File: config.mk
export PLATFORM = asap7
export DESIGN_NAME = clk_gen_multi_flat
export DESIGN_NICKNAME = d
export VERILOG_FILES = /design/src/rtl/clk_gen_multi_if.sv /design/src/rtl/clk_gen_multi.sv /design/src/flat_wrapper.sv
export SDC_FILE = /design/constraint.sdc
export NUM_CORES = 1
export LEC_CHECK = 0
export BUFFER_PORTS_ARGS = -buffer_cell BUFx2_ASAP7_75t_R
export CORE_ASPECT_RATIO = 0.6
export CORE_MARGIN = 1.2
export CORE_UTILIZATION = 30
export CORNER = WC
export DETAILED_ROUTE_END_ITERATION = 12
export PLACE_DENSITY = 0.47
export SKIP_LAST_GASP = 1
export SYNTH_ARGS = -nofsm -noshare
export SYNTH_HDL_FRONTEND = slang
export SYNTH_SLANG_ARGS = --single-unit
File: constraint.sdc
# times in ps, capacitances in fF
create_clock -name clk_in -period 1130 [get_ports clk_in]
set_clock_uncertainty 10 [all_clocks]
set_input_delay 226 -clock clk_in [delete_from_list [all_inputs] [get_ports clk_in]]
set_output_delay 226 -clock clk_in [all_outputs]
set_load 5 [all_outputs]
File: src/rtl/clk_gen_multi_if.sv
// Configuration write bus for clk_gen_multi: one-cycle strobe carrying channel, divisor and mode.
interface clk_gen_multi_if #(
    parameter int CH_W  = 2,
    parameter int WIDTH = 26
);
    logic             cfg_we;
    logic [CH_W-1:0]  cfg_ch;
    logic [WIDTH-1:0] cfg_div;
    logic             cfg_mode;

    modport master (output cfg_we, cfg_ch, cfg_div, cfg_mode);
    modport slave  (input  cfg_we, cfg_ch, cfg_div, cfg_mode);
endinterface

File: src/rtl/clk_gen_multi.sv
// Multi-channel programmable tick / derived-clock generator with double-buffered divisor and mode.
// Optional global phase realign input `sync` is compiled in with CLKGEN_SYNC_EN.
module clk_gen_ch #(
    parameter int               WIDTH       = 26,
    parameter logic [WIDTH-1:0] DEFAULT_DIV = '0
) (
    input  logic             clk_in,
    input  logic             reset,
    input  logic             en_i,
    input  logic             sync_i,
    input  logic             wr_i,
    input  logic [WIDTH-1:0] wdiv_i,
    input  logic             wmode_i,
    output logic             clk_o,
    output logic             tick_o,
    output logic             pend_o
);
    logic [WIDTH-1:0] cnt_q, cnt_d, act_div_q, act_div_d, sh_div_q, sh_div_d;
    logic             act_mode_q, act_mode_d, sh_mode_q, sh_mode_d;
    logic             pend_q, pend_d, clk_q, clk_d, tick_q, tick_d;

    always_comb begin
        cnt_d      = cnt_q;
        act_div_d  = act_div_q;
        act_mode_d = act_mode_q;
        sh_div_d   = sh_div_q;
        sh_mode_d  = sh_mode_q;
        pend_d     = pend_q;
        clk_d      = clk_q;
        tick_d     = tick_q;
        if (sync_i || !en_i) begin
            // Idle/realign: drain the old shadow first, a same-cycle write then re-arms it
            cnt_d  = '0;
            clk_d  = 1'b0;
            tick_d = 1'b0;
            if (pend_q) begin
                act_div_d  = sh_div_q;
                act_mode_d = sh_mode_q;
                pend_d     = 1'b0;
            end
            if (wr_i) begin
                sh_div_d  = wdiv_i;
                sh_mode_d = wmode_i;
                pend_d    = 1'b1;
            end
        end else if (cnt_q >= act_div_q) begin
            cnt_d  = '0;
            tick_d = 1'b1;
            clk_d  = act_mode_q ? 1'b1 : ~clk_q;
            if (wr_i) begin
                act_div_d  = wdiv_i;
                act_mode_d = wmode_i;
                sh_div_d   = wdiv_i;
                sh_mode_d  = wmode_i;
                pend_d     = 1'b0;
            end else if (pend_q) begin
                act_div_d  = sh_div_q;
                act_mode_d = sh_mode_q;
                pend_d     = 1'b0;
            end
        end else begin
            cnt_d  = cnt_q + WIDTH'(1);
            tick_d = 1'b0;
            if (act_mode_q) clk_d = 1'b0;
            if (wr_i) begin
                sh_div_d  = wdiv_i;
                sh_mode_d = wmode_i;
                pend_d    = 1'b1;
            end
        end
    end

    always_ff @(posedge clk_in) begin
        if (reset) begin
            cnt_q      <= '0;
            act_div_q  <= DEFAULT_DIV;
            act_mode_q <= 1'b0;
            sh_div_q   <= DEFAULT_DIV;
            sh_mode_q  <= 1'b0;
            pend_q     <= 1'b0;
            clk_q      <= 1'b0;
            tick_q     <= 1'b0;
        end else begin
            cnt_q      <= cnt_d;
            act_div_q  <= act_div_d;
            act_mode_q <= act_mode_d;
            sh_div_q   <= sh_div_d;
            sh_mode_q  <= sh_mode_d;
            pend_q     <= pend_d;
            clk_q      <= clk_d;
            tick_q     <= tick_d;
        end
    end

    assign clk_o  = clk_q;
    assign tick_o = tick_q;
    assign pend_o = pend_q;
endmodule

module clk_gen_multi #(
    parameter int          CHANNELS    = 4,
    parameter int          WIDTH       = 26,
    parameter int unsigned DEFAULT_DIV = 49_999_999,
    parameter int          CH_W        = (CHANNELS > 1) ? $clog2(CHANNELS) : 1
) (
    input  logic                clk_in,
    input  logic                reset,
    clk_gen_multi_if.slave      cfg,
    input  logic [CHANNELS-1:0] ch_en,
`ifdef CLKGEN_SYNC_EN
    input  logic                sync,
`endif
    output logic [CHANNELS-1:0] clk_out,
    output logic [CHANNELS-1:0] tick,
    output logic [CHANNELS-1:0] pending
);
    logic sync_w;
`ifdef CLKGEN_SYNC_EN
    assign sync_w = sync;
`else
    assign sync_w = 1'b0;
`endif

    // Out-of-range cfg_ch values match no channel and are dropped
    for (genvar i = 0; i < CHANNELS; i++) begin : g_ch
        clk_gen_ch #(
            .WIDTH       (WIDTH),
            .DEFAULT_DIV (WIDTH'(DEFAULT_DIV))
        ) u_ch (
            .clk_in  (clk_in),
            .reset   (reset),
            .en_i    (ch_en[i]),
            .sync_i  (sync_w),
            .wr_i    (cfg.cfg_we && (cfg.cfg_ch == CH_W'(i))),
            .wdiv_i  (cfg.cfg_div),
            .wmode_i (cfg.cfg_mode),
            .clk_o   (clk_out[i]),
            .tick_o  (tick[i]),
            .pend_o  (pending[i])
        );
    end
endmodule

File: src/flat_wrapper.sv
// flat-port wrapper written by rule: the top's interface ports become plain ports
module clk_gen_multi_flat 
#(
    parameter int          CHANNELS    = 4,
    parameter int          WIDTH       = 26,
    parameter int unsigned DEFAULT_DIV = 49_999_999,
    parameter int          CH_W        = (CHANNELS > 1) ? $clog2(CHANNELS) : 1
)
  (clk_in, reset, ch_en, clk_out, tick, pending, cfg_cfg_we, cfg_cfg_ch, cfg_cfg_div, cfg_cfg_mode);
  clk_gen_multi_if #(.CH_W(CH_W), .WIDTH(WIDTH)) cfg_i ();
  input  logic clk_in;
  input  logic reset;
  input  logic [CHANNELS-1:0] ch_en;
  output logic [CHANNELS-1:0] clk_out;
  output logic [CHANNELS-1:0] tick;
  output logic [CHANNELS-1:0] pending;
  input wire logic [$bits(cfg_i.cfg_we)-1:0] cfg_cfg_we;
  input wire logic [$bits(cfg_i.cfg_ch)-1:0] cfg_cfg_ch;
  input wire logic [$bits(cfg_i.cfg_div)-1:0] cfg_cfg_div;
  input wire logic [$bits(cfg_i.cfg_mode)-1:0] cfg_cfg_mode;
  assign cfg_i.cfg_we = cfg_cfg_we;
  assign cfg_i.cfg_ch = cfg_cfg_ch;
  assign cfg_i.cfg_div = cfg_cfg_div;
  assign cfg_i.cfg_mode = cfg_cfg_mode;
  clk_gen_multi #(.CHANNELS(CHANNELS), .WIDTH(WIDTH), .DEFAULT_DIV(DEFAULT_DIV), .CH_W(CH_W)) u_core (.clk_in(clk_in), .reset(reset), .cfg(cfg_i), .ch_en(ch_en), .clk_out(clk_out), .tick(tick), .pending(pending));
endmodule
==> results.tsv, run 1 <==
metric	value	unit
leakage power	3480	nW
I/O Buffers	47	
post-CTS resize count	0	
arrival time worst endpoint	923	ps
vias in the first global route	16100	
Setup WS post-layout	313	ps
global-route wire length before repair	9150	um
CP delay by family, top	simple AND/OR/NAND/NOR gates	
Bufs and invs on worst path	2	
Area Growth Syn to Fin	1.42	%
crit path cell chain	XNOR2x2 > OA211x2 > AND4x1 > AND5x1 > OA211x2 > OR4x1 > BUFx2 > NAND2x1 > BUFx2 > AOI211x1	
sequential standard cell area	96.8	um2
placed instance area	262	um2
pwr dens	2060	mW/mm2
fin util	0.310	
1st-pass router iterations	4	
Total Power	0.555	mW
Main synth FF type	DFFHQNx1	
cts hold-fix bufs	0	
top-area cell type share of the netlist area	0.364	
Min-Delay Path Class	reg -> reg	
final setup fails	0	
Worst Tran Pin Value	296	ps
part of the cycle the worst path needs	0.723	
CP Launch Type	flip-flop	
post-route antenna net violation count	0	
design area	270	um2
clk slew on worst S/H paths	25	ps
deepest clock path buffer count	3	
Fmax	1220	MHz
floorplan die width	40.8	um
GPL Wtd Cong	0.565	
relative slew slack	0.0762	
top post-synthesis cells by count	DFFHQNx1, NAND2x1, BUFx2, INVx1, OR3x1	
r2r startpoint	u_core.g_ch[0].u_ch.cnt_q[21]	
Nets	2070	
min-delay src	u_core.g_ch[0].u_ch.act_div_q[9]	
clk sinks	332	
critical path startpoint	u_core.g_ch[0].u_ch.cnt_q[21]	
Final HPWL DP	4390	um
Placed Cells	2224	
Routed WL	6140	um
pre-CTS setup slack	190	ps
Post-CTS Setup Bufs	0	
Routed WL per cell	2.72	um
io pins	48	
fraction of layout cells with a size suffix above 1	0.283	
reg2reg setup slack	313	ps
CP peak stage delay	134	ps
Clock Latency Late Sink	134	ps
FF+latch count, synth	332	
Critical-path top delay cell	NAND2x1	
Fill cells	4016	
Synth Warn #	1	
status	completed	
syn_area_per_cell	0.124	um2
register area share after synthesis	0.364	
WS Path Type	reg -> reg	
crit-path max FO	28	
CTS buffer count	19	
Multi-input gate area	145	um2
largest cells by area after synthesis	DFFHQNx1, NAND2x1, OR3x1	
cell with the most instances after synthesis	DFFHQNx1	
total die area	0.00104	mm2
largest net degree at the start of global routing	77	
Synth Cell Area	266	um2
Hold Slack	85.5	ps
asr flop ratio synth	0	
FP Rows	84	
MaxCap Viol Count	0	
Overall Global Routing Usage	0.0692	
Yosys cell types	37	
crit path time final	817	ps
DR vias	18200	
non-filler cells, final	2257	
Die Ht	25.5	um
Required @ worst endpoint	1236	ps
cell taking the most area after synthesis	DFFHQNx1	
DR DRC count	0	
grt ovf	0	
Max VDD drop	845	uV
Crit. End Element	flip-flop	
Final Max Tran Viols	0	
CTS H-Tree Depth	1	
Initial Util	0.305	
final hold vios	0	
DRC marker count from the first detailed-route iteration	512	
DR vias/cell	8.06	
Post-Syn Instances	2152	
M4 wire length	567	um
syn_nets	2188	
M3 wire len	2540	um
Sum Neg Setup Slack	0	ps
M2 WL	2870	um
RSZ-0062 raised after global routing	false	
Root Driver	BUFx8	
ANT cells	0	
CTS tree	done	
area of the core	871	um2
final cells by class:
class / instances / area share
repair buffers: 76 / 0.0211
flip-flops and latches: 332 / 0.359
multi-input cells: 1400 / 0.536
clock inverters: 5 / 0.00157
well taps: 211 / 0.0228
clock buffers: 28 / 0.0264
inverters: 205 / 0.0334
state kept, by name, summed over array words and instances (netlist names):
signal,count
u_core.g_ch.u_ch.act_div_q,104
u_core.g_ch.u_ch.act_mode_q,4
u_core.g_ch.u_ch.clk_o,4
u_core.g_ch.u_ch.cnt_q,104
u_core.g_ch.u_ch.pend_o,4
u_core.g_ch.u_ch.sh_div_q,104
u_core.g_ch.u_ch.sh_mode_q,4
u_core.g_ch.u_ch.tick_o,4
power breakdown:
part	total, mW	switching (mW)	internal, mW
clock	0.203	0.0983	0.104
combinational	0.0583	0.0316	0.0243
sequential	0.293	0.00712	0.285
cell usage in the layout, fill, tap and decap left out, types with 5 or more instances in the layout:
cell type	instances
AOI21x1	39
NAND2x1	236
AND4x1	14
AND5x1	20
OA21x2	46
AO22x1	12
NOR2x1	15
BUFx16f	16
AOI211x1	19
AOI22x1	16
AND3x1	106
OAI21x1	48
BUFx2	73
XOR2x2	39
AO221x1	37
OR3x1	198
BUFx3	5
OA211x2	117
OR2x2	132
OA22x2	8
DFFHQNx1	331
AO21x1	129
OR4x1	20
OR5x1	15
MAJx2	14
AND2x2	61
INVx1	204
XNOR2x2	37
worst reg2reg max path, stage delays in order (launching register included):
cell	delay [ps]
DFFHQNx1	103
XNOR2x2	64
OA211x2	55
AND4x1	34
AND5x1	40
OA211x2	56
OR4x1	59
BUFx2	75
NAND2x1	138
BUFx2	117
AOI211x1	54
worst paths after layout:
path,cells past startpoint,endpoint
max reg2reg,10,u_core.g_ch[0].u_ch.act_div_q[16]
min reg2reg,1,u_core.g_ch[0].u_ch.act_div_q[9]
max,10,u_core.g_ch[0].u_ch.act_div_q[16]
min,1,u_core.g_ch[0].u_ch.act_div_q[9]
layer usage:
| metal | vias to the layer above | GRT usage | part of all wire |
|---|---|---|---|
| M7 | - | 0 | 0 |
| M4 | 93 | 0.0249 | 0.092 |
| M2 | 10300 | 0.185 | 0.47 |
| M1 | 7071 | - | - |
| M6 | 0 | 0.00320 | 0.0050 |
| M3 | 748 | 0.117 | 0.41 |
| M5 | 10 | 0.0107 | 0.022 |
logic make-up (layout without fill, tap and decap cells):
group           after synthesis  in the layout  share of synthesized area
compound gates              490            490                      0.214
xor+xnor                     76             76                     0.0458
simple gates                820            820                      0.276
fa+ha+maj                    14             14                    0.00691
flops                       332            332                      0.364
buf+inv                     420            314                     0.0927
Power figures use the tool's default switching activity.
==> run 2, diff against run 1 <==
==> constraint.sdc (replaced) <==
# times in ps, capacitances in fF
create_clock -name clk_in -period 840 [get_ports clk_in]
set_clock_uncertainty 10 [all_clocks]
set_input_delay 168 -clock clk_in [delete_from_list [all_inputs] [get_ports clk_in]]
set_output_delay 168 -clock clk_in [all_outputs]
set_load 5 [all_outputs]
==> results.tsv, run 2 (synthesized netlist as in run 1, its figures left out) <==
metric	value	unit
GPL Wtd Cong	0.557	
Multi-input gate area	145	um2
global-route wire length before repair	9110	um
final setup fails	0	
fraction of layout cells with a size suffix above 1	0.284	
Root Driver	BUFx8	
relative slew slack	0.0953	
I/O Buffers	47	
M4 wire length	541	um
Placed Cells	2228	
Max VDD drop	1290	uV
part of the cycle the worst path needs	0.882	
Fmax	1350	MHz
Routed WL	6120	um
top sig layer	M6	
clk slew on worst S/H paths	25	ps
Setup WS post-layout	98.9	ps
non-filler cells, final	2261	
deepest clock path buffer count	3	
sequential standard cell area	96.8	um2
M2 WL	2910	um
r2r startpoint	u_core.g_ch[2].u_ch.cnt_q[2]	
Area Growth Syn to Fin	2.05	%
largest net degree at the start of global routing	79	
total die area	0.00104	mm2
area of the core	871	um2
Die Ht	25.5	um
design area	271	um2
Final HPWL DP	4340	um
Sum Neg Setup Slack	0	ps
Hold Slack	56.5	ps
DRC marker count from the first detailed-route iteration	471	
cell count of the worst hold path	2	
CP Launch Type	flip-flop	
most frequent cells in the layout	DFFHQNx1, NAND2x1, INVx1	
pre-CTS setup slack	103	ps
reg2reg setup slack	99	ps
top flop regs	u_core.g_ch.u_ch.act_div_q x104, u_core.g_ch.u_ch.cnt_q x104, u_core.g_ch.u_ch.sh_div_q x104	
leakage power	3520	nW
io pins	48	
Crit. End Element	flip-flop	
clk sinks	332	
Required @ worst endpoint	939	ps
Clock Latency Late Sink	129	ps
Total Power	0.773	mW
Hold Crit Endpoint	u_core.g_ch[0].u_ch.pend_o	
Nets	2074	
vias in the first global route	16000	
ANT cells	0	
RSZ-0062 raised after global routing	false	
CTS H-Tree Depth	1	
crit-path max FO	6	
Overall Global Routing Usage	0.0688	
status	completed	
Routed WL per cell	2.71	um
DR vias	18200	
most common cell after layout, fill and taps aside	DFFHQNx1	
cts hold-fix bufs	0	
FF-to-FF End	u_core.g_ch[2].u_ch.cnt_q[25]	
post-CTS resize count	0	
DR vias/cell	8.04	
cell count of the worst reg-to-reg path	8	
final hold vios	0	
grt ovf	0	
M3 wire len	2580	um
DR DRC count	0	
Post-CTS Setup Bufs	0	
Final Max Tran Viols	0	
Min-Delay Path Class	in -> reg	
floorplan die width	40.8	um
MaxCap Viol Count	0	
placed instance area	263	um2
Initial Util	0.305	
pwr dens	2850	mW/mm2
Fill cells	3925	
CTS buffer count	19	
min-delay src	ch_en[0]	
1st-pass router iterations	4	
WS Path Type	reg -> reg	
post-route antenna net violation count	0	
fin util	0.312	
arrival time worst endpoint	840	ps
crit path time final	741	ps
Worst Tran Pin Value	289	ps
CTS tree	done	
FP Rows	84	
[run 2: cell types whose count changed in the layout (fill, tap and decap cells not counted), sizes merged]
cell | before | now
BUF | 104 | 112
INV | 210 | 206
[run 2: critical path, stage by stage, from the launching register on]
cell	delay, ps
DFFHQNx1	109
OR5x1	104
OR5x1	104
OR3x1	73
OR5x1	96
OR3x1	69
OR4x1	71
XOR2x2	54
AND2x2	29
[run 2: final cells by class]
cell class	count	area share
multi-input cells	1400	0.532
flip-flops and latches	332	0.357
inverters	205	0.0332
clock buffers	32	0.0314
repair buffers	80	0.0231
well taps	211	0.0227
clock inverters	1	0.000376
[run 2: routing by layer]
layer / up-vias / GRT usage
M6: 0 / 0
M1: 7079 / -
M5: 2 / 0.00819
M7: - / 0
M4: 75 / 0.0232
M3: 733 / 0.121
M2: 10300 / 0.185
[run 2: worst max-delay path by stage]
stage | from | endpoint | slack, ps | depth (start not counted)
5_1_grt | u_core.g_ch[1].u_ch.act_div_q[22] | u_core.g_ch[1].u_ch.cnt_q[1] | 72 | 10
3_3_place_gp | u_core.g_ch[2].u_ch.cnt_q[2] | u_core.g_ch[2].u_ch.cnt_q[25] | 103 | 8
6_report | u_core.g_ch[2].u_ch.cnt_q[2] | u_core.g_ch[2].u_ch.cnt_q[25] | 99 | 8
4_1_cts | u_core.g_ch[2].u_ch.cnt_q[2] | u_core.g_ch[2].u_ch.cnt_q[25] | 105 | 8
2_1_floorplan | u_core.g_ch[2].u_ch.cnt_q[2] | u_core.g_ch[2].u_ch.cnt_q[25] | 141 | 8
3_5_place_dp | u_core.g_ch[2].u_ch.cnt_q[2] | u_core.g_ch[2].u_ch.cnt_q[25] | 103 | 8
[run 2: power breakdown]
| part | internal [mW] | switching [mW] |
|---|---|---|
| clock | 0.168 | 0.132 |
| sequential | 0.384 | 0.00998 |
| combinational | 0.0329 | 0.0423 |
| total | 0.585 | 0.184 |
==> run 3, diff against run 2 <==
--- a/config.mk
+++ b/config.mk
@@ -11,7 +11,6 @@
 export CORE_UTILIZATION = 30
 export CORNER = WC
 export DETAILED_ROUTE_END_ITERATION = 12
-export PLACE_DENSITY = 0.47
 export SKIP_LAST_GASP = 1
 export SYNTH_ARGS = -nofsm -noshare
 export SYNTH_HDL_FRONTEND = slang
==> results.tsv, run 3 (synthesized netlist as in run 1, its figures left out) <==
metric	value	unit
Required @ worst endpoint	951	ps
pwr dens	2740	mW/mm2
DR vias/cell	8.16	
final setup fails	0	
deepest clock path buffer count	3	
WS Path Type	reg -> reg	
non-filler cells, final	2255	
Multi-input gate area	145	um2
Final Max Tran Viols	0	
MaxCap Viol Count	0	
top flop regs	u_core.g_ch.u_ch.act_div_q x104, u_core.g_ch.u_ch.cnt_q x104, u_core.g_ch.u_ch.sh_div_q x104	
CP Launch Type	flip-flop	
Root Driver	BUFx8	
placed instance area	263	um2
Worst Tran Pin Value	281	ps
Area Growth Syn to Fin	1.57	%
floorplan die width	40.8	um
leakage power	3490	nW
largest net degree at the start of global routing	77	
Overall Global Routing Usage	0.0670	
Total Power	0.741	mW
I/O Buffers	47	
Post-CTS Setup Bufs	0	
most common cell after layout, fill and taps aside	DFFHQNx1	
sequential standard cell area	96.8	um2
post-CTS resize count	0	
most frequent cells in the layout	DFFHQNx1, NAND2x1, INVx1	
design area	270	um2
vias in the first global route	16400	
Sum Neg Setup Slack	0	ps
Routed WL	5940	um
Routed WL per cell	2.63	um
area of the core	871	um2
global-route wire length before repair	9030	um
arrival time worst endpoint	868	ps
Placed Cells	2225	
CTS tree	done	
GPL Wtd Cong	0.572	
post-route antenna net violation count	0	
Initial Util	0.305	
clk sinks	332	
grt ovf	0	
ANT cells	0	
FP Rows	84	
RSZ-0062 raised after global routing	false	
Nets	2070	
final hold vios	0	
DR DRC count	0	
Min-Delay Path Class	in -> reg	
cts hold-fix bufs	0	
crit-path max FO	32	
status	completed	
part of the cycle the worst path needs	0.901	
Crit. End Element	flip-flop	
DR vias	18400	
Die Ht	25.5	um
crit path time final	757	ps
DRC marker count from the first detailed-route iteration	484	
fin util	0.310	
clk slew on worst S/H paths	27	ps
fraction of layout cells with a size suffix above 1	0.282	
Fmax	1320	MHz
CTS H-Tree Depth	1	
Final HPWL DP	4340	um
io pins	48	
1st-pass router iterations	5	
Clock Latency Late Sink	133	ps
Fill cells	3840	
CTS buffer count	18	
Max VDD drop	1810	uV
total die area	0.00104	mm2
relative slew slack	0.121	
[run 3: cell types whose count changed in the layout (fill, tap and decap cells not counted), moves of 2 or more]
cell	previous run	this run
BUFx10	6	3
BUFx2	70	67
BUFx24	3	1
BUFx3	7	3
INVx3	0	4
[run 3: final timing paths]
path	from	to	slack (ps)	cells after the start
worst max-delay path	u_core.g_ch[1].u_ch.cnt_q[25]	u_core.g_ch[1].u_ch.cnt_q[1]	83	9
worst max register to register	u_core.g_ch[1].u_ch.cnt_q[25]	u_core.g_ch[1].u_ch.cnt_q[1]	83	9
worst min register to register	u_core.g_ch[0].u_ch.act_div_q[8]	u_core.g_ch[0].u_ch.act_div_q[8]	84	1
worst min-delay path	ch_en[0]	u_core.g_ch[0].u_ch.pend_o	57	2
[run 3: cell type report]
class,count,area share
Timing Repair Buffer,77,0.0224
Sequential cell,332,0.358
Clock inverter,5,0.00237
Multi-Input combinational cell,1400,0.535
Inverter,205,0.0334
Clock buffer,25,0.0257
Tap cell,211,0.0228
[run 3: critical path: stages (launching register included)]
cell and delay (ps):
DFFHQNx1 101, XOR2x2 52, OR4x1 69, OR4x1 71, OR4x1 63, OR4x1 55, AND5x1 40, BUFx2 78
AND3x1 130, AND2x2 73
[run 3: power breakdown]
| part | leakage, nW | switching (mW) | internal [mW] |
|---|---|---|---|
| clock network | 156 | 0.130 | 0.139 |
| registers | 964 | 0.0101 | 0.384 |
| logic | 2370 | 0.0420 | 0.0329 |
[run 3: routing by layer]
| metal | global-route usage | vias up | routed length (um) |
|---|---|---|---|
| M1 | - | 7069 | - |
| M2 | 0.178 | 10100 | 2560 |
| M3 | 0.114 | 1114 | 2460 |
| M4 | 0.0263 | 87 | 796 |
| M5 | 0.00939 | 3 | 115 |
| M6 | 0.00136 | 0 | 13 |
| M7 | 0 | - | 0 |
[run 3: through the flow]
step,hold slack [ps],setup WS [ps]
detailed placement,84.0,87.0
floorplan,74.9,141
global placement,81.3,101
global route,53.0,57.0
finish,56.9,83.4
CTS,53.7,82.0
